The PDK used here is ASAP7 with modified .lib files: the timing, capacitance and power values were changed, while the .lef, .gds and wire RC files are unchanged. All results below are for the modified .lib, and differ from what the original PDK gives.

==> src/rtl/alu_seq_pkg.sv <==
// Shared definitions for the ALU execute-stage sequencer: ALU control codes,
// opcode/funct encodings, FSM state type and the decode record.
package alu_seq_pkg;

    localparam logic [3:0] ALU_AND = 4'b0000;
    localparam logic [3:0] ALU_OR  = 4'b0001;
    localparam logic [3:0] ALU_ADD = 4'b0010;
    localparam logic [3:0] ALU_SUB = 4'b0110;

    localparam logic [5:0] OP_RTYPE = 6'h00;
    localparam logic [5:0] OP_BEQ   = 6'h04;
    localparam logic [5:0] OP_ADDI  = 6'h08;
    localparam logic [5:0] OP_ANDI  = 6'h0C;
    localparam logic [5:0] OP_ORI   = 6'h0D;

    localparam logic [5:0] FN_ADD = 6'h20;
    localparam logic [5:0] FN_SUB = 6'h22;
    localparam logic [5:0] FN_AND = 6'h24;
    localparam logic [5:0] FN_OR  = 6'h25;

    typedef enum logic [1:0] {IDLE, ISSUE, WB} state_t;

    // Second ALU operand source and how the 16-bit immediate is widened.
    typedef enum logic {B_RT, B_IMM} bsel_t;
    typedef enum logic {EXT_ZERO, EXT_SIGN} ext_t;

    typedef struct packed {
        logic [3:0] alu_ctrl;
        bsel_t      b_sel;
        ext_t       ext;
        logic       we;
        logic       is_branch;
        logic       illegal;
    } dec_t;

endpackage

==> src/rtl/alu_seq_decode.sv <==
// Combinational opcode/funct decoder for the ALU sequencer.
module alu_seq_decode
    import alu_seq_pkg::*;
(
    input  logic [5:0] opcode,
    input  logic [5:0] funct,
    output dec_t       dec
);

    // Map the instruction fields onto ALU op, operand-B source and writeback flags.
    always_comb begin
        dec = '{alu_ctrl: ALU_AND, b_sel: B_RT, ext: EXT_ZERO,
                we: 1'b0, is_branch: 1'b0, illegal: 1'b1};
        case (opcode)
            OP_RTYPE: begin
                case (funct)
                    FN_ADD: begin dec.alu_ctrl = ALU_ADD; dec.we = 1'b1; dec.illegal = 1'b0; end
                    FN_SUB: begin dec.alu_ctrl = ALU_SUB; dec.we = 1'b1; dec.illegal = 1'b0; end
                    FN_AND: begin dec.alu_ctrl = ALU_AND; dec.we = 1'b1; dec.illegal = 1'b0; end
                    FN_OR:  begin dec.alu_ctrl = ALU_OR;  dec.we = 1'b1; dec.illegal = 1'b0; end
                    default: ;
                endcase
            end
            OP_ADDI: begin
                dec.alu_ctrl = ALU_ADD;
                dec.b_sel    = B_IMM;
                dec.ext      = EXT_SIGN;
                dec.we       = 1'b1;
                dec.illegal  = 1'b0;
            end
            OP_ANDI: begin
                dec.alu_ctrl = ALU_AND;
                dec.b_sel    = B_IMM;
                dec.we       = 1'b1;
                dec.illegal  = 1'b0;
            end
            OP_ORI: begin
                dec.alu_ctrl = ALU_OR;
                dec.b_sel    = B_IMM;
                dec.we       = 1'b1;
                dec.illegal  = 1'b0;
            end
            OP_BEQ: begin
                dec.alu_ctrl  = ALU_SUB;
                dec.is_branch = 1'b1;
                dec.illegal   = 1'b0;
            end
            default: ;
        endcase
    end

endmodule

==> src/rtl/alu_sequencer.sv <==
// Multicycle execute-stage controller: accepts one decoded instruction, drives
// registered ALU operands/control, waits ALU_LATENCY cycles, captures the result
// and presents a writeback record. Optional macro ALU_SEQ_LOCAL_ZERO_EN derives
// the zero flag from ALU_result instead of the zero input.
module alu_sequencer
    import alu_seq_pkg::*;
#(
    parameter int DATA_W      = 32,
    parameter int ALU_LATENCY = 0
) (
    input  logic              clk,
    input  logic              reset,
    input  logic              in_valid,
    output logic              in_ready,
    input  logic [5:0]        in_opcode,
    input  logic [5:0]        in_funct,
    input  logic [DATA_W-1:0] in_rs_data,
    input  logic [DATA_W-1:0] in_rt_data,
    input  logic [15:0]       in_imm,
    input  logic [4:0]        in_dest,
    output logic [DATA_W-1:0] read_data1,
    output logic [DATA_W-1:0] Mux,
    output logic [3:0]        ALU_control,
    input  logic [DATA_W-1:0] ALU_result,
    input  logic              zero,
    output logic              wb_valid,
    input  logic              wb_ready,
    output logic [DATA_W-1:0] wb_data,
    output logic [4:0]        wb_dest,
    output logic              wb_we,
    output logic              wb_branch_taken,
    output logic              wb_illegal
);

    localparam int CNT_W = (ALU_LATENCY > 0) ? $clog2(ALU_LATENCY + 1) : 1;
    localparam logic [CNT_W-1:0] CNT_LOAD = CNT_W'(ALU_LATENCY);

    state_t           state;
    logic [CNT_W-1:0] cnt;
    logic             we_q;
    logic             branch_q;
    dec_t             dec;
    logic             zero_eff;

    function automatic logic [DATA_W-1:0] extend_imm(input logic [15:0] imm, input ext_t ext);
        logic signed [DATA_W-1:0] sext;
        sext = DATA_W'(signed'(imm));
        return (ext == EXT_SIGN) ? DATA_W'(sext) : DATA_W'(imm);
    endfunction

    alu_seq_decode u_decode (
        .opcode (in_opcode),
        .funct  (in_funct),
        .dec    (dec)
    );

`ifdef ALU_SEQ_LOCAL_ZERO_EN
    assign zero_eff = (ALU_result == '0);
`else
    assign zero_eff = zero;
`endif

    // Control FSM with registered ALU-side and writeback-side outputs.
    always_ff @(posedge clk) begin
        if (reset) begin
            state           <= IDLE;
            cnt             <= '0;
            in_ready        <= 1'b1;
            read_data1      <= '0;
            Mux             <= '0;
            ALU_control     <= ALU_AND;
            wb_valid        <= 1'b0;
            wb_data         <= '0;
            wb_dest         <= '0;
            wb_we           <= 1'b0;
            wb_branch_taken <= 1'b0;
            wb_illegal      <= 1'b0;
            we_q            <= 1'b0;
            branch_q        <= 1'b0;
        end else begin
            case (state)
                IDLE: begin
                    if (in_valid) begin
                        in_ready <= 1'b0;
                        wb_dest  <= in_dest;
                        if (dec.illegal) begin
                            // Skip the ALU entirely; its outputs keep the last issue.
                            wb_valid        <= 1'b1;
                            wb_data         <= '0;
                            wb_we           <= 1'b0;
                            wb_branch_taken <= 1'b0;
                            wb_illegal      <= 1'b1;
                            state           <= WB;
                        end else begin
                            read_data1  <= in_rs_data;
                            Mux         <= (dec.b_sel == B_IMM) ? extend_imm(in_imm, dec.ext)
                                                                : in_rt_data;
                            ALU_control <= dec.alu_ctrl;
                            we_q        <= dec.we;
                            branch_q    <= dec.is_branch;
                            cnt         <= CNT_LOAD;
                            state       <= ISSUE;
                        end
                    end
                end
                ISSUE: begin
                    if (cnt == '0) begin
                        wb_valid        <= 1'b1;
                        wb_data         <= ALU_result;
                        wb_we           <= we_q;
                        wb_branch_taken <= branch_q & zero_eff;
                        wb_illegal      <= 1'b0;
                        state           <= WB;
                    end else begin
                        cnt <= cnt - 1'b1;
                    end
                end
                WB: begin
                    if (wb_ready) begin
                        wb_valid <= 1'b0;
                        in_ready <= 1'b1;
                        state    <= IDLE;
                    end
                end
                default: state <= IDLE;
            endcase
        end
    end

endmodule

==> config.mk <==
export PLATFORM = asap7
export DESIGN_NAME = alu_sequencer
export DESIGN_NICKNAME = d
export VERILOG_FILES = /design/src/rtl/alu_seq_pkg.sv /design/src/rtl/alu_seq_decode.sv /design/src/rtl/alu_sequencer.sv
export SDC_FILE = /design/constraint.sdc
export NUM_CORES = 1
export LEC_CHECK = 0
export BUFFER_PORTS_ARGS = -buffer_cell BUFx2_ASAP7_75t_R
export CAP_MARGIN = 30
export CELL_PAD_IN_SITES_DETAIL_PLACEMENT = 0
export CELL_PAD_IN_SITES_GLOBAL_PLACEMENT = 1
export CORE_ASPECT_RATIO = 1.5
export CORE_MARGIN = 1
export CORE_UTILIZATION = 40
export CORNER = TC
export DETAILED_ROUTE_END_ITERATION = 7
export MAX_ROUTING_LAYER = M5
export PLACE_DENSITY_LB_ADDON = 0.1
export SETUP_SLACK_MARGIN = 2.0
export SLEW_MARGIN = 20
export SYNTH_ARGS = -nofsm -noshare
export SYNTH_HDL_FRONTEND = slang
export SYNTH_SLANG_ARGS = --single-unit
export TC_NLDM_LIB_FILES = /design/modified/asap7sc7p5t_AO_RVT_TT_nldm_211120.lib /design/modified/asap7sc7p5t_INVBUF_RVT_TT_nldm_220122.lib /design/modified/asap7sc7p5t_OA_RVT_TT_nldm_211120.lib /design/modified/asap7sc7p5t_SIMPLE_RVT_TT_nldm_211120.lib /design/modified/asap7sc7p5t_SEQ_RVT_TT_nldm_220123.lib
export TNS_END_PERCENT = 30
==> constraint.sdc <==
# times in ps, capacitances in fF
create_clock -name clk -period 370 [get_ports clk]
set_input_delay 74 -clock clk [delete_from_list [all_inputs] [get_ports clk]]
set_output_delay 74 -clock clk [all_outputs]
set_load 3 [all_outputs]
==> asap7_excerpts/config.mk <==
# Some lines of asap7/config.mk
# The design's config.mk overrides what is set with ?=.
export DONT_USE_CELLS          = *x1p*_ASAP7* *xp*_ASAP7*
export DONT_USE_CELLS          += SDF* ICG*
export MIN_ROUTING_LAYER       ?= M2
export MIN_CLK_ROUTING_LAYER   ?= M4
export MAX_ROUTING_LAYER       ?= M7
==> asap7_excerpts/tech.lef <==
# Some lines of asap7/lef/asap7_tech_1x_201209.lef
LAYER M2
  TYPE ROUTING ;
  DIRECTION HORIZONTAL ;
  WIDTH 0.018 ;
  PITCH 0.045 0.036 ;
END M2
LAYER M3
  TYPE ROUTING ;
  DIRECTION VERTICAL ;
  PITCH 0.036 ;
  WIDTH 0.018 ;
END M3
LAYER M4
  TYPE ROUTING ;
  DIRECTION HORIZONTAL ;
  PITCH 0.048 ;
  WIDTH 0.024 ;
END M4
LAYER M5
  TYPE ROUTING ;
  DIRECTION VERTICAL ;
  PITCH 0.048 ;
  WIDTH 0.024 ;
END M5
LAYER M6
  TYPE ROUTING ;
  DIRECTION HORIZONTAL ;
  PITCH 0.064 ;
  WIDTH 0.032 ;
END M6
LAYER M7
  TYPE ROUTING ;
  DIRECTION VERTICAL ;
  PITCH 0.064 ;
  WIDTH 0.032 ;
  TYPE ROUTING ;
  DIRECTION VERTICAL ;
END M7
# Some lines of asap7/lef/asap7sc7p5t_28_R_1x_220121a.lef
SITE asap7sc7p5t
  CLASS CORE ;
  SIZE 0.054 BY 0.270 ;
END asap7sc7p5t
==> asap7_excerpts/setRC.tcl <==
# Some lines of asap7/setRC.tcl
# kohm/um and fF/um, for estimates until the routed wires are extracted.
set_layer_rc -layer M2 -resistance 4.62311E-02 -capacitance 1.84542E-01
set_layer_rc -layer M3 -resistance 3.63251E-02 -capacitance 1.53955E-01
set_layer_rc -layer M4 -resistance 2.03083E-02 -capacitance 1.89434E-01
set_layer_rc -layer M5 -resistance 1.93005E-02 -capacitance 1.71593E-01
set_layer_rc -layer M6 -resistance 1.18619E-02 -capacitance 1.76146E-01
set_layer_rc -layer M7 -resistance 1.25311E-02 -capacitance 1.47030E-01
set_wire_rc -signal -resistance 3.23151E-02 -capacitance 1.73323E-01
set_wire_rc -clock -resistance 5.13971E-02 -capacitance 1.44549E-01
==> asap7_excerpts/modified/cells.lib <==
/* Modified .lib (not the original ASAP7 values) */
/* An excerpt, not the whole library; the values are the modified ones that the flow read. It holds,
   for a selection of cell families, the type with the most instances after synthesis of run 1. It
   also covers part of the worst setup path after synthesis of run 1. Some of that path's arcs have
   their delay table, with only the index points near the path's slews and loads. The other tables
   are samples, cut to their first index points. Units and nominal conditions, the same in each
   file, are given once. Everything else is left out. */
/* /design/modified/asap7sc7p5t_AO_RVT_TT_nldm_211120.lib (modified) */
library (asap7sc7p5t_AO_RVT_TT_nldm_211120) {
  delay_model : table_lookup;
  capacitive_load_unit (1,ff);
  leakage_power_unit : "1pW";
  time_unit : "1ps";
  voltage_unit : "1V";
  nom_voltage : 0.7;
  lu_table_template (delay_template_7x7_x1) {
    variable_1 : input_net_transition;
    variable_2 : total_output_net_capacitance;
  }
  cell (AO21x2_ASAP7_75t_R) {
    area : 0.10206;
    pin (Y) {
      direction : output;
      function : "(A1 * A2) + (B)";
      timing () {
        related_pin : "A1";
        timing_sense : positive_unate;
        timing_type : combinational;
        cell_rise (delay_template_7x7_x1) {
          index_1 ("10, 20, 40");
          index_2 ("2.88, 5.76");
          values ( \
            "20.8193, 26.0938", \
            "22.6532, 27.9219", \
            "25.9042, 31.2202" \
          );
        }
      }
    }
    pin (A1) {
      direction : input;
      capacitance : 0.450635;
    }
    pin (A2) {
      direction : input;
      capacitance : 0.463158;
    }
    pin (B) {
      direction : input;
      capacitance : 0.463681;
    }
  }
  cell (AO22x1_ASAP7_75t_R) {
    area : 0.13122;
    leakage_power () {
      value : 43.87;
    }
    pin (Y) {
      direction : output;
      function : "(A1 * A2) + (B1 * B2)";
    }
    pin (A1) {
      direction : input;
      capacitance : 0.302362;
    }
    pin (A2) {
      direction : input;
      capacitance : 0.330947;
    }
    pin (B1) {
      direction : input;
      capacitance : 0.321515;
    }
    pin (B2) {
      direction : input;
      capacitance : 0.342988;
    }
  }
}
/* /design/modified/asap7sc7p5t_INVBUF_RVT_TT_nldm_220122.lib (modified) */
library (asap7sc7p5t_INVBUF_RVT_TT_nldm_211120) {
  lu_table_template (delay_template_7x7_x1) {
    variable_1 : input_net_transition;
    variable_2 : total_output_net_capacitance;
  }
  power_lut_template (power_template_7x7_x1) {
    variable_1 : input_transition_time;
    variable_2 : total_output_net_capacitance;
  }
  cell (BUFx2_ASAP7_75t_R) {
    area : 0.0729;
    leakage_power () {
      value : 98.2267;
    }
    pin (Y) {
      direction : output;
      function : "A";
      timing () {
        related_pin : "A";
        timing_sense : positive_unate;
        timing_type : combinational;
        cell_rise (delay_template_7x7_x1) {
          index_1 ("10, 20");
          index_2 ("1.44, 2.88, 5.76");
          values ( \
            "17.0444, 20.001, 25.5428", \
            "19.9869, 22.9635, 28.3816" \
          );
        }
      }
    }
    pin (A) {
      direction : input;
      capacitance : 0.379338;
    }
  }
  cell (INVx1_ASAP7_75t_R) {
    area : 0.04374;
    leakage_power () {
      value : 20.9751;
    }
    pin (Y) {
      direction : output;
      function : "!A";
      internal_power () {
        related_pin : "A";
        rise_power (power_template_7x7_x1) {
          index_1 ("5, 10");
          index_2 ("0.72, 1.44");
          values ( \
            "0.0851032, 0.0873299", \
            "0.0813659, 0.0834666" \
          );
        }
      }
    }
    pin (A) {
      direction : input;
      capacitance : 0.42775;
    }
  }
  cell (INVx3_ASAP7_75t_R) {
    area : 0.0729;
    pin (Y) {
      direction : output;
      function : "!A";
      timing () {
        related_pin : "A";
        timing_sense : negative_unate;
        timing_type : combinational;
        cell_rise (delay_template_7x7_x1) {
          index_1 ("10, 20");
          index_2 ("1.44, 2.88");
          values ( \
            "8.88274, 11.4863", \
            "11.7932, 15.262" \
          );
        }
      }
    }
    pin (A) {
      direction : input;
      capacitance : 1.21913;
    }
  }
}
/* /design/modified/asap7sc7p5t_OA_RVT_TT_nldm_211120.lib (modified) */
library (asap7sc7p5t_OA_RVT_TT_nldm_211120) {
  lu_table_template (delay_template_7x7_x1) {
    variable_1 : input_net_transition;
    variable_2 : total_output_net_capacitance;
  }
  power_lut_template (power_template_7x7_x1) {
    variable_1 : input_transition_time;
    variable_2 : total_output_net_capacitance;
  }
  cell (OA211x2_ASAP7_75t_R) {
    area : 0.11664;
    leakage_power () {
      value : 101.405;
    }
    pin (Y) {
      direction : output;
      function : "(A1 * B * C) + (A2 * B * C)";
      timing () {
        related_pin : "A1";
        timing_sense : positive_unate;
        timing_type : combinational;
        cell_rise (delay_template_7x7_x1) {
          index_1 ("5, 10, 20");
          index_2 ("1.44, 2.88");
          values ( \
            "21.3603, 24.7597", \
            "22.5044, 25.9081", \
            "25.0175, 28.4088" \
          );
        }
      }
      internal_power () {
        related_pin : "C";
        when : "(!A1 * A2 * B)";
        rise_power (power_template_7x7_x1) {
          index_1 ("5, 10, 20");
          index_2 ("1.44, 2.88, 5.76");
          values ( \
            "0.144136, 0.148871, 0.15492", \
            "0.142627, 0.147468, 0.153932", \
            "0.141551, 0.146021, 0.152097" \
          );
        }
      }
    }
    pin (A1) {
      direction : input;
      capacitance : 0.361188;
    }
    pin (A2) {
      direction : input;
      capacitance : 0.382512;
    }
    pin (B) {
      direction : input;
      capacitance : 0.291421;
    }
    pin (C) {
      direction : input;
      capacitance : 0.299296;
    }
  }
}
/* /design/modified/asap7sc7p5t_SIMPLE_RVT_TT_nldm_211120.lib (modified) */
library (asap7sc7p5t_SIMPLE_RVT_TT_nldm_211120) {
  lu_table_template (delay_template_7x7_x1) {
    variable_1 : input_net_transition;
    variable_2 : total_output_net_capacitance;
  }
  cell (AND2x2_ASAP7_75t_R) {
    area : 0.08748;
    leakage_power () {
      value : 119.829;
    }
    pin (Y) {
      direction : output;
      function : "(A * B)";
    }
    pin (A) {
      direction : input;
      capacitance : 0.386661;
    }
    pin (B) {
      direction : input;
      capacitance : 0.421058;
    }
  }
  cell (AND4x2_ASAP7_75t_R) {
    area : 0.11664;
    pin (Y) {
      direction : output;
      function : "(A * B * C * D)";
      timing () {
        related_pin : "D";
        timing_sense : positive_unate;
        timing_type : combinational;
        cell_rise (delay_template_7x7_x1) {
          index_1 ("5, 10, 20");
          index_2 ("1.44, 2.88");
          values ( \
            "35.8505, 40.578", \
            "36.7973, 41.5265", \
            "38.3768, 43.1163" \
          );
        }
      }
    }
    pin (A) {
      direction : input;
      capacitance : 0.475282;
    }
    pin (B) {
      direction : input;
      capacitance : 0.440924;
    }
    pin (C) {
      direction : input;
      capacitance : 0.438946;
    }
    pin (D) {
      direction : input;
      capacitance : 0.452653;
    }
  }
  cell (NAND2x1_ASAP7_75t_R) {
    area : 0.08748;
    leakage_power () {
      value : 38.3189;
    }
    pin (Y) {
      direction : output;
      function : "(!A) + (!B)";
      timing () {
        related_pin : "A";
        timing_sense : negative_unate;
        timing_type : combinational;
        cell_rise (delay_template_7x7_x1) {
          index_1 ("5, 10");
          index_2 ("0.72, 1.44");
          values ( \
            "9.02808, 11.6069", \
            "10.5205, 13.184" \
          );
        }
      }
    }
    pin (A) {
      direction : input;
      capacitance : 0.871361;
    }
    pin (B) {
      direction : input;
      capacitance : 0.871491;
    }
  }
  cell (NOR2x1_ASAP7_75t_R) {
    area : 0.08748;
    leakage_power () {
      value : 45.9552;
    }
    pin (Y) {
      direction : output;
      function : "(!A * !B)";
      timing () {
        related_pin : "A";
        timing_sense : negative_unate;
        timing_type : combinational;
        cell_rise (delay_template_7x7_x1) {
          index_1 ("5, 10");
          index_2 ("0.72, 1.44");
          values ( \
            "8.9263, 11.6247", \
            "10.3724, 13.0921" \
          );
        }
      }
    }
    pin (A) {
      direction : input;
      capacitance : 0.690938;
    }
    pin (B) {
      direction : input;
      capacitance : 0.701854;
    }
  }
  cell (OR2x2_ASAP7_75t_R) {
    area : 0.08748;
    leakage_power () {
      value : 88.6097;
    }
    pin (Y) {
      direction : output;
      function : "(A) + (B)";
    }
    pin (A) {
      direction : input;
      capacitance : 0.486448;
    }
    pin (B) {
      direction : input;
      capacitance : 0.499933;
    }
  }
  cell (OR3x2_ASAP7_75t_R) {
    area : 0.10206;
    pin (Y) {
      direction : output;
      function : "(A) + (B) + (C)";
      timing () {
        related_pin : "C";
        timing_sense : positive_unate;
        timing_type : combinational;
        cell_fall (delay_template_7x7_x1) {
          index_1 ("5, 10, 20");
          index_2 ("2.88, 5.76");
          values ( \
            "34.8771, 40.7611", \
            "35.887, 41.7573", \
            "37.6903, 43.5903" \
          );
        }
      }
    }
    pin (A) {
      direction : input;
      capacitance : 0.567802;
    }
    pin (B) {
      direction : input;
      capacitance : 0.529068;
    }
    pin (C) {
      direction : input;
      capacitance : 0.557251;
    }
  }
  cell (TIELOx1_ASAP7_75t_R) {
    area : 0.04374;
    leakage_power () {
      value : 0.92713;
    }
    pin (L) {
      direction : output;
      function : "0";
    }
  }
}
/* /design/modified/asap7sc7p5t_SEQ_RVT_TT_nldm_220123.lib (modified) */
library (asap7sc7p5t_SEQ_RVT_TT_nldm_220123) {
  lu_table_template (delay_template_7x7) {
    variable_1 : input_net_transition;
    variable_2 : total_output_net_capacitance;
  }
  power_lut_template (passive_power_template_7x1) {
    variable_1 : input_transition_time;
  }
  cell (DFFHQNx1_ASAP7_75t_R) {
    area : 0.2916;
    leakage_power () {
      value : 199.871;
    }
    pin (QN) {
      direction : output;
      function : "IQN";
      timing () {
        related_pin : "CLK";
        timing_sense : non_unate;
        timing_type : rising_edge;
        cell_rise (delay_template_7x7) {
          index_1 ("5, 10");
          index_2 ("0.72, 1.44");
          values ( \
            "50.1676, 55.3816", \
            "52.0141, 57.234" \
          );
        }
      }
    }
    pin (CLK) {
      direction : input;
      capacitance : 0.474736;
      internal_power () {
        when : "(!D * !QN)";
        fall_power (passive_power_template_7x1) {
          index_1 ("5, 10");
          values ( \
            "0.579575, 0.576109" \
          );
        }
      }
    }
    pin (D) {
      direction : input;
      capacitance : 0.558822;
    }
    ff (IQN,IQNN) {
      clocked_on : "CLK";
      next_state : "!D";
    }
  }
}
(results with the modified .lib)
== Word-level counts from Yosys, hierarchy flattened ==
Index checks and enable logic that the tools add are counted.

* Bits in registers: 115
* Bits of input ports: 134
* Output and inout port bits: 110
* Word-level logic and storage cells: 87

* $add $sub $neg: 1
* Equal/unequal tests: 15
* Muxes and demuxes: 40
* Bitwise operators: 2
* Reductions and logical operators: 15

{| class="wikitable"
|+ Operators by type and width
! kind !! number
|-
| two-way mux 32 bit || 5
|-
| one-hot mux 32 bit (2 select lines) || 1
|-
| equality test 6 bit (second input constant) || 4
|-
| two-way mux 1 bit || 19
|-
| equality test 6 x 4 -> 1 bit (second input constant) || 3
|-
| one-hot mux 1 bit (2 select lines) || 7
|-
| one-hot mux 3 bit (4 select lines) || 1
|-
| AND reduction 3 bit || 4
|-
| != test 2 bit (second input constant) || 5
|-
| one-hot mux 3 bit (3 select lines) || 1
|-
| two-way mux 2 bit || 4
|-
| OR reduction 4 bit || 2
|-
| equality test 6 x 3 -> 1 bit (second input constant) || 1
|-
| zero test 6 bit || 1
|-
| one-hot mux 2 bit (3 select lines) || 1
|-
| AND reduction 5 bit || 1
|-
| AND reduction 4 bit || 1
|-
| nonzero test 2 bit || 2
|-
| one-hot mux 1 bit (3 select lines) || 1
|-
| nonzero test 3 bit || 1
|-
| OR reduction 3 bit || 1
|-
| equality test 2 x 1 -> 1 bit (second input constant) || 1
|-
| equality test 2 bit (second input constant) || 1
|-
| zero test 2 bit || 1
|-
| other kinds (4) || 4
|}

== Logic depth before layout (Yosys ltp) ==
Gate-level depths: netlist of run 1.

* Depth in word-level cells: 7
* Depth in mapped cells: 10
* Depth with buffers taken out: 6

== Hierarchy ==
Synthesis of run 1 repeated with hierarchy kept, for this count alone.

* Cells, all modules: 647
* Area, all modules: 80.452 µm²

{| class="wikitable"
|+ By module, submodules not included
! module !! instances !! cells an instance !! area each (µm²) !! sequential area each (µm²)
|-
| alu_sequencer || 1 || 611 || 77.143 || 33.242
|-
| alu_seq_decode || 1 || 36 || 3.310 || 0.000
|}

== Least setup slack after synthesis of run 1 ==
OpenSTA, ideal clock, no wires.

* Kind: input to register
* Start: input in_opcode[1]
* End: register Mux[13]
* Setup time: 13.4 ps
* Arrival: 264.6 ps
* Data required time: 356.6 ps
* Path slack: 91.9 ps
* Stages on the path: 8
* Buffers on the path: 3
* Cell sequence: OR3x2 -> INVx3 -> AND4x2 -> AO21x2 -> BUFx6f -> BUFx2 -> OA211x2 -> BUFx3

* Word-level cells in the longest chain between the ends: 5
* Elaborated cells between the ends (all ways): 12
* Those cells by class: eq/ne (4); mux (3); bitwise (1); reduce/logical (4)

{| class="wikitable"
|+ Ends and longest elaborated chain
! what !! line !! text
|-
| start: declaration || alu_sequencer.sv:15 || <nowiki>input logic [5:0] in_opcode,</nowiki>
|-
| equality test 6 x 4 -> 1 bit / equality test 6 x 3 -> 1 bit (equally long branches) || alu_seq_decode.sv:14 || <nowiki>case (opcode)</nowiki>
|-
| OR reduction 4 bit (no line) || - ||
|-
| one-hot mux 1 bit (2 select lines) || alu_seq_decode.sv:14 ||
|-
| inverter 1 bit (no line) || - ||
|-
| AND reduction 3 bit (no line) || - ||
|-
| end signal: assignment || alu_sequencer.sv:96 || <nowiki>Mux <= (dec.b_sel == B_IMM) ? extend_imm(in_imm, dec.ext)</nowiki>
|-
| end: declaration || alu_sequencer.sv:22 || <nowiki>output logic [DATA_W-1:0] Mux,</nowiki>
|}

Several ways; a longest one is shown, not always the timed one.
A chain may end at the register's enable or synchronous reset.

== Worst setup path after layout of run 1 ==
* Start: register state[1]
* End: register read_data1[30]

* Word-level cells in the longest chain between the ends: 2

{| class="wikitable"
|+ Ends and longest elaborated chain
! what !! line !! text
|-
| start: declaration || alu_sequencer.sv:38 || <nowiki>state_t state;</nowiki>
|-
| start signal: assignment || alu_sequencer.sv:66 || <nowiki>state <= IDLE;</nowiki>
|-
| start signal: assignment || alu_sequencer.sv:93 || <nowiki>state <= WB;</nowiki>
|-
| start signal: assignment || alu_sequencer.sv:102 || <nowiki>state <= ISSUE;</nowiki>
|-
| zero test 2 bit || alu_sequencer.sv:81 || <nowiki>case (state)</nowiki>
|-
| AND reduction 3 bit (no line) || - ||
|-
| end signal: assignment || alu_sequencer.sv:95 || <nowiki>read_data1 <= in_rs_data;</nowiki>
|-
| end: declaration || alu_sequencer.sv:21 || <nowiki>output logic [DATA_W-1:0] read_data1,</nowiki>
|}

No other way between the ends.

== Cells and area after synthesis of run 1, for the excerpt's cell types ==
{| class="wikitable"
|+ Instances and area
! cell !! number !! area of all instances (µm²)
|-
| INVx1 || 122 || 5.336
|-
| DFFHQNx1 || 113 || 32.951
|-
| BUFx2 || 66 || 4.811
|-
| OA211x2 || 59 || 6.882
|-
| NAND2x1 || 43 || 3.762
|-
| AO22x1 || 33 || 4.330
|-
| OR2x2 || 33 || 2.887
|-
| AND2x2 || 17 || 1.487
|-
| NOR2x1 || 3 || 0.262
|-
| AND4x2 || 1 || 0.117
|-
| AO21x2 || 1 || 0.102
|-
| OR3x2 || 1 || 0.102
|-
| INVx3 || 1 || 0.073
|-
| TIELOx1 || 1 || 0.044
|-
| types not in the excerpt (18) || 99 || 12.626
|-
| all cells || 593 || 75.772
|}

== Slew, load and delay along the worst setup path after synthesis of run 1 ==
OpenSTA, ideal clock, no wires.

* Kind: input to register
* Input arrival: 74.0 ps

{| class="wikitable"
|+ Arcs
! cell !! timing arc !! edge in and out !! input slew (ps) !! fanout !! load (fF) !! cell delay (ps)
|-
| OR3x2 || C to Y || fall to fall || 0.0 || 6 || 3.71 || 35.6
|-
| INVx3 || A to Y || fall to rise || 19.9 || 3 || 1.21 || 11.2
|-
| AND4x2 || D to Y || rise to rise || 11.9 || 5 || 2.73 || 41.3
|-
| AO21x2 || A1 to Y || rise to rise || 22.8 || 4 || 3.94 || 25.0
|-
| BUFx6f || A to Y || rise to rise || 18.8 || 10 || 6.27 || 19.9
|-
| BUFx2 || A to Y || rise to rise || 12.3 || 10 || 3.58 || 22.0
|-
| OA211x2 || A1 to Y || rise to rise || 17.7 || 1 || 0.45 || 22.1
|-
| BUFx3 || A to Y || rise to rise || 8.2 || 1 || 0.56 || 13.5
|}

* Arrival: 264.6 ps
* Data required time: 356.6 ps
* Path slack: 91.9 ps

(results with the modified .lib)
==> impl_metrics.env, run 1 <==
export IMPL_hold_viol_final=0
export IMPL_crit_chain="INVx2, OR3x1, OR2x2, AO21x2, BUFx6f, OR2x2, OA211x2"
export IMPL_place_ws_ps=46.1
export IMPL_fin_crit_ps=313
export IMPL_routed_wirelength_um=1700
export IMPL_critPathKind="register to register"
export IMPL_tns_ps=0
export IMPL_ant_nets=0
export IMPL_final_common_cell="BUFx2"
export IMPL_synth_nets=727
export IMPL_worstPathArrival_ps=371
export IMPL_setup_ws_ps=56.6
export IMPL_hold_path_class="input port to register"
export IMPL_overflow=0
export IMPL_relSlewSlack=0.513
export IMPL_grt_max_degree=60
export IMPL_nets=899
export IMPL_period_share=0.847
export IMPL_syn_area_um2=75.8
export IMPL_fillCellCount=1054
export IMPL_vdd_drop_max_v=0.00618
export IMPL_critPathSlowestCell="DFFHQNx1"
export IMPL_clkLatencyLatePin_ps=64
export IMPL_postCtsResizedCells=0
export IMPL_clock_path_buffers=2
export IMPL_die_x_um=13.2
export IMPL_cp_required_ps=428
export IMPL_synth_seq_area_share=0.435
export IMPL_synthTopCellsByArea="DFFHQNx1, OA211x2, INVx1, BUFx2, AO22x1"
export IMPL_dp_cells=870
export IMPL_cts_hold_buf=0
export IMPL_path_max_fanout=25
export IMPL_cts_buffers=17
export IMPL_track_usage=0.110
export IMPL_vias=5369
export IMPL_crit_path_start_kind="register"
export IMPL_drtPass1Iterations=4
export IMPL_utilization=0.504
export IMPL_cts_setup_buffers=0
export IMPL_cts_root_buffer="BUFx4"
export IMPL_clk_pin_slew_ps=12
export IMPL_top_layer="M5"
export IMPL_drt_drc_violations_left=0
export IMPL_htree_num_levels=4
export IMPL_cp_top_family="simple AND/OR/NAND/NOR gates"
export IMPL_synth_seq_cells=113
export IMPL_clock_sinks=113
export IMPL_finalMaxSlewViolations=0
export IMPL_io_buffer_count=242
export IMPL_m2_length_um=588
export IMPL_max_freq_ghz=3.19
export IMPL_critPathBufInv=2
export IMPL_via_per_inst=5.96
export IMPL_max_slew_worst_pin_slew_ps=156
export IMPL_setup_violations=0
export IMPL_start_util=0.405
export IMPL_dieArea_um2=250
export IMPL_drv_cap=0
export IMPL_grt_pass1_wl_um=2690
export IMPL_p_per_area_mw_per_mm2=8420
export IMPL_crit_path_end_kind="register"
export IMPL_ys_warnings_count=1
export IMPL_cts_tree="built"
export IMPL_core_um2=187
export IMPL_die_h_um=18.9
export IMPL_wl_m4_um=166
export IMPL_drt_iter0_markers=90
export IMPL_gp_congestion=0.589
export IMPL_skew_ps=3.50
export IMPL_status="finished, final reports clean"
export IMPL_avgSynthCellArea_um2=0.128
export IMPL_syn_instance_count=593
export IMPL_drive_above_1_share=0.512
export IMPL_ys_types=32
export IMPL_grt_pass1_vias=5479
export IMPL_syn_to_final_growth_pct=24.5
export IMPL_leakage_nw=62.5
export IMPL_rsz0062_at_grt="no"
export IMPL_instances_no_fill=901
export IMPL_antenna_cells=0
export IMPL_synth_top_area_share=0.435
export IMPL_wl_per_cell_um=1.89
export IMPL_yosys_area_top_type="DFFHQNx1"
export IMPL_hpwlAfterDp_um=1320
export IMPL_rows=62
export IMPL_pin_count=244
export IMPL_cp_slowest_stage_delay_ps=83
export IMPL_layout_common_cells="BUFx2, INVx1, DFFHQNx1"
export IMPL_crit_top_cell="OR2x2"
export IMPL_dr_wl_m3_um=796
==> power by group <==
| part | total (mW) | switching, mW | internal (mW) | leakage (nW) |
|---|---|---|---|---|
| Combinational | 0.0725 | 0.0375 | 0.0350 | 36.0 |
| Clock | 0.336 | 0.149 | 0.187 | 4.82 |
| Sequential | 0.386 | 0.00410 | 0.381 | 21.6 |
| Total | 0.794 | 0.190 | 0.603 | 62.5 |
==> registers in the layout, summed over array words and instances (netlist names) <==
register / flops
we_q: 1
Mux: 32
wb_valid: 1
branch_q: 1
ALU_control: 3
wb_we: 1
in_ready: 1
wb_data: 32
state: 2
wb_dest: 5
wb_branch_taken: 1
read_data1: 32
wb_illegal: 1
==> stage by stage <==
stage / hold slack [ps] / power (mW) / area [um2]
after floorplan: 53.6 / 0.442 / 75.8
after global routing: 20.3 / 0.816 / 94.3
final: 25.2 / 0.794 / 94.3
after detailed placement: 55.9 / 0.468 / 89.3
after CTS: 23.1 / 0.800 / 94.3
after global placement: 56.2 / 0.468 / 89.3
==> worst register-to-register path, delay by kind of cell, from the launching register on <==
kind / cells / stage delay (ps)
buf+inv: 2 / 60
flops: 1 / 83
compound gates: 2 / 70
simple gates: 3 / 94
==> layout make-up <==
class	count	area (um2)	share of cell area
Clock buffer	21	4.01	0.0425
Clock inverter	10	1.04	0.0110
Inverter	124	5.47	0.0580
Multi-Input combinational cell	259	28.5	0.303
Sequential cell	113	33.0	0.349
Tap cell	124	3.62	0.0383
Tie cell	1	0.0437	0.000464
Timing Repair Buffer	249	18.7	0.198
==> path summary, 6_finish.rpt <==
check,startpoint,endpoint,slack [ps],cells past startpoint
max,state[1],read_data1[30],57,7
min,ALU_result[6],wb_data[6],25,2
max reg2reg,state[1],read_data1[30],57,7
min reg2reg,ALU_control[1],ALU_control[1],56,1
==> metal layers <==
metal | global-route usage | vias to the layer above
M5 | 0.0515 | 0
M4 | 0.0431 | 145
M1 | - | 2215
M7 | - | -
M2 | 0.158 | 2665
M6 | - | 0
M3 | 0.163 | 344
==> synthesized netlist by cell type (all sizes together) <==
master / instances
AND2: 17
AND3: 3
AND4: 3
AND5: 2
AO21: 27
AO22: 33
AO31: 1
AO32: 1
AOI21: 4
AOI211: 2
AOI221: 17
BUF: 96
DFFHQN: 113
INV: 124
NAND2: 43
NOR2: 3
OA21: 2
OA211: 59
OA22: 1
OR2: 33
OR3: 6
OR4: 2
TIELO: 1
==> cell families (layout without fill, tap and decap cells) <==
logic type	after synthesis	after routing	share of synthesized area
AO/OA/AOI/OAI	147	147	0.245
buffers and inverters	220	404	0.188
flip-flops	113	113	0.435
other	1	1	0.000577
AND/OR/NAND/NOR	112	112	0.131
Power figures use the tool's default switching activity.
==> run 2: changes to the inputs <==
--- a/config.mk
+++ b/config.mk
@@ -11,7 +11,7 @@
 export CELL_PAD_IN_SITES_GLOBAL_PLACEMENT = 1
 export CORE_ASPECT_RATIO = 1.5
 export CORE_MARGIN = 1
-export CORE_UTILIZATION = 40
+export CORE_UTILIZATION = 37
 export CORNER = TC
 export DETAILED_ROUTE_END_ITERATION = 7
 export MAX_ROUTING_LAYER = M5
==> constraint.sdc (replaced) <==
# times in ps, capacitances in fF
create_clock -name clk -period 290 [get_ports clk]
set_input_delay 58 -clock clk [delete_from_list [all_inputs] [get_ports clk]]
set_output_delay 58 -clock clk [all_outputs]
set_load 3 [all_outputs]
(results with the modified .lib)
==> impl_metrics.env, run 2 (synthesis gave the netlist of run 1 again) <==
export IMPL_cts_tree="built"
export IMPL_tns_ps=0
export IMPL_period_share=0.879
export IMPL_die_h_um=19.5
export IMPL_swShare=0.248
export IMPL_cts_root_buffer="BUFx4"
export IMPL_critPathKind="register to register"
export IMPL_cts_setup_buffers=0
export IMPL_start_util=0.378
export IMPL_vdd_drop_max_v=0.00368
export IMPL_grt_max_degree=43
export IMPL_clock_sinks=113
export IMPL_reg_largest_list="Mux: 32 flops, read_data1: 32 flops, wb_data: 32 flops"
export IMPL_critPathSlowestCell="DFFHQNx1"
export IMPL_p_sw_mw=0.255
export IMPL_crit_path_end_kind="register"
export IMPL_p_int_mw=0.771
export IMPL_drt_drc_violations_left=0
export IMPL_skew_ps=3.29
export IMPL_worstPathArrival_ps=313
export IMPL_crit_top_cell="OR2x2"
export IMPL_gp_congestion=0.600
export IMPL_hold_viol_final=0
export IMPL_hpwlAfterDp_um=1340
export IMPL_p_seq_frac=0.478
export IMPL_htree_num_levels=4
export IMPL_io_buffer_count=242
export IMPL_finalMaxSlewViolations=0
export IMPL_cts_hold_buf=0
export IMPL_wl_m4_um=135
export IMPL_drive_above_1_share=0.517
export IMPL_cts_buffers=17
export IMPL_clock_path_buffers=2
export IMPL_multi_input_area_um2=28.5
export IMPL_ant_nets=0
export IMPL_drtPass1Iterations=3
export IMPL_nets=906
export IMPL_p_per_area_mw_per_mm2=10600
export IMPL_antenna_cells=0
export IMPL_final_common_cell="BUFx2"
export IMPL_dr_wl_m3_um=785
export IMPL_rows=64
export IMPL_fillCellCount=1117
export IMPL_regArea_um2=33.0
export IMPL_routed_wirelength_um=1730
export IMPL_pin_count=244
export IMPL_syn_to_final_growth_pct=27.4
export IMPL_combPwrFrac=0.093
export IMPL_path_max_fanout=29
export IMPL_hold_path_class="input port to register"
export IMPL_top_layer="M5"
export IMPL_via_per_inst=6.01
export IMPL_layout_common_cells="BUFx2, INVx1, DFFHQNx1"
export IMPL_overflow=0
export IMPL_clkLatencyLatePin_ps=65
export IMPL_rsz0062_at_grt="no"
export IMPL_grt_pass1_vias=5585
export IMPL_leakage_nw=64.3
export IMPL_grt_pass1_wl_um=2710
export IMPL_fin_crit_ps=255
export IMPL_cp_required_ps=348
export IMPL_drv_cap=0
export IMPL_crit_path_start_kind="register"
export IMPL_max_slew_worst_pin_slew_ps=70.3
export IMPL_total_power_mw=1.03
export IMPL_status="finished, final reports clean"
export IMPL_crit_chain="INVx1, OR3x1, OR2x2, AO21x2, BUFx6f, OR2x2, OA211x2"
export IMPL_clk_pin_slew_ps=12
export IMPL_die_x_um=13.7
export IMPL_drt_iter0_markers=110
export IMPL_m2_length_um=643
export IMPL_relSlewSlack=0.780
export IMPL_cp_slowest_stage_delay_ps=58
export IMPL_max_freq_ghz=3.92
export IMPL_track_usage=0.103
export IMPL_core_um2=201
export IMPL_dieArea_um2=267
export IMPL_setup_violations=0
export IMPL_wl_per_cell_um=1.89
export IMPL_postCtsResizedCells=0
export IMPL_p_clk_frac=0.429
export IMPL_vias=5487
run 2: changes by cell type in the layout (fill, tap and decap cells not counted):
cell          change
INVx5             -1
BUFx5             -1
INVx4             -1
BUFx6f            +7
CKINVDCx6p67      +4
run 2: stage by stage:
stage	setup WS (ps)	hold slack (ps)	util	std cells	area (um2)
6_report	34.9	6.27	0.481	913	96.5
5_1_grt	29.5	2.14	0.481	913	96.5
4_1_cts	37.6	4.50	0.481	913	96.5
3_5_place_dp	12.6	55.2	0.451	881	90.4
3_3_place_gp	16.1	56.3	0.451	881	90.4
2_1_floorplan	27.9	53.6	-	593	75.8
run 2: worst max-delay path: cells and delay by family, from the launching register on:
kind                   cells  cell delay, ps
AOI/OAI and AO/OA          2              55
buffers and inverters      2              47
DFF                        1              58
and+or+nand+nor            3              84
run 2: path summary, 6_finish.rpt:
check | from | to | slack (ps) | cells after the start
worst max-delay path | state[0] | read_data1[7] | 35 | 7
worst min-delay path | reset | branch_q | 6 | 2
worst max register to register | state[0] | read_data1[7] | 35 | 7
worst min register to register | ALU_control[1] | ALU_control[1] | 57 | 1
run 2: final cells by class:
cell class / instances / area share
Timing Repair Buffer: 256 / 0.204
Clock buffer: 20 / 0.0403
Tap cell: 128 / 0.0387
Tie cell: 1 / 0.000453
Multi-Input combinational cell: 259 / 0.296
Inverter: 124 / 0.0566
Clock inverter: 12 / 0.0233
Sequential cell: 113 / 0.341
run 2: layer usage:
| metal | vias up | GRT usage |
|---|---|---|
| M7 | - | - |
| M6 | 0 | - |
| M5 | 0 | 0.0505 |
| M4 | 161 | 0.0350 |
| M3 | 372 | 0.152 |
| M2 | 2724 | 0.154 |
| M1 | 2230 | - |
run 2: power groups by stage:
stage / clock, mW / combinational (mW) / sequential, mW
after CTS: 0.450 / 0.0963 / 0.491
after global routing: 0.465 / 0.101 / 0.491
after detailed placement: 0 / 0.0958 / 0.503
final: 0.440 / 0.0950 / 0.491
after global placement: 0 / 0.0954 / 0.503
after floorplan: 0 / 0.0619 / 0.502
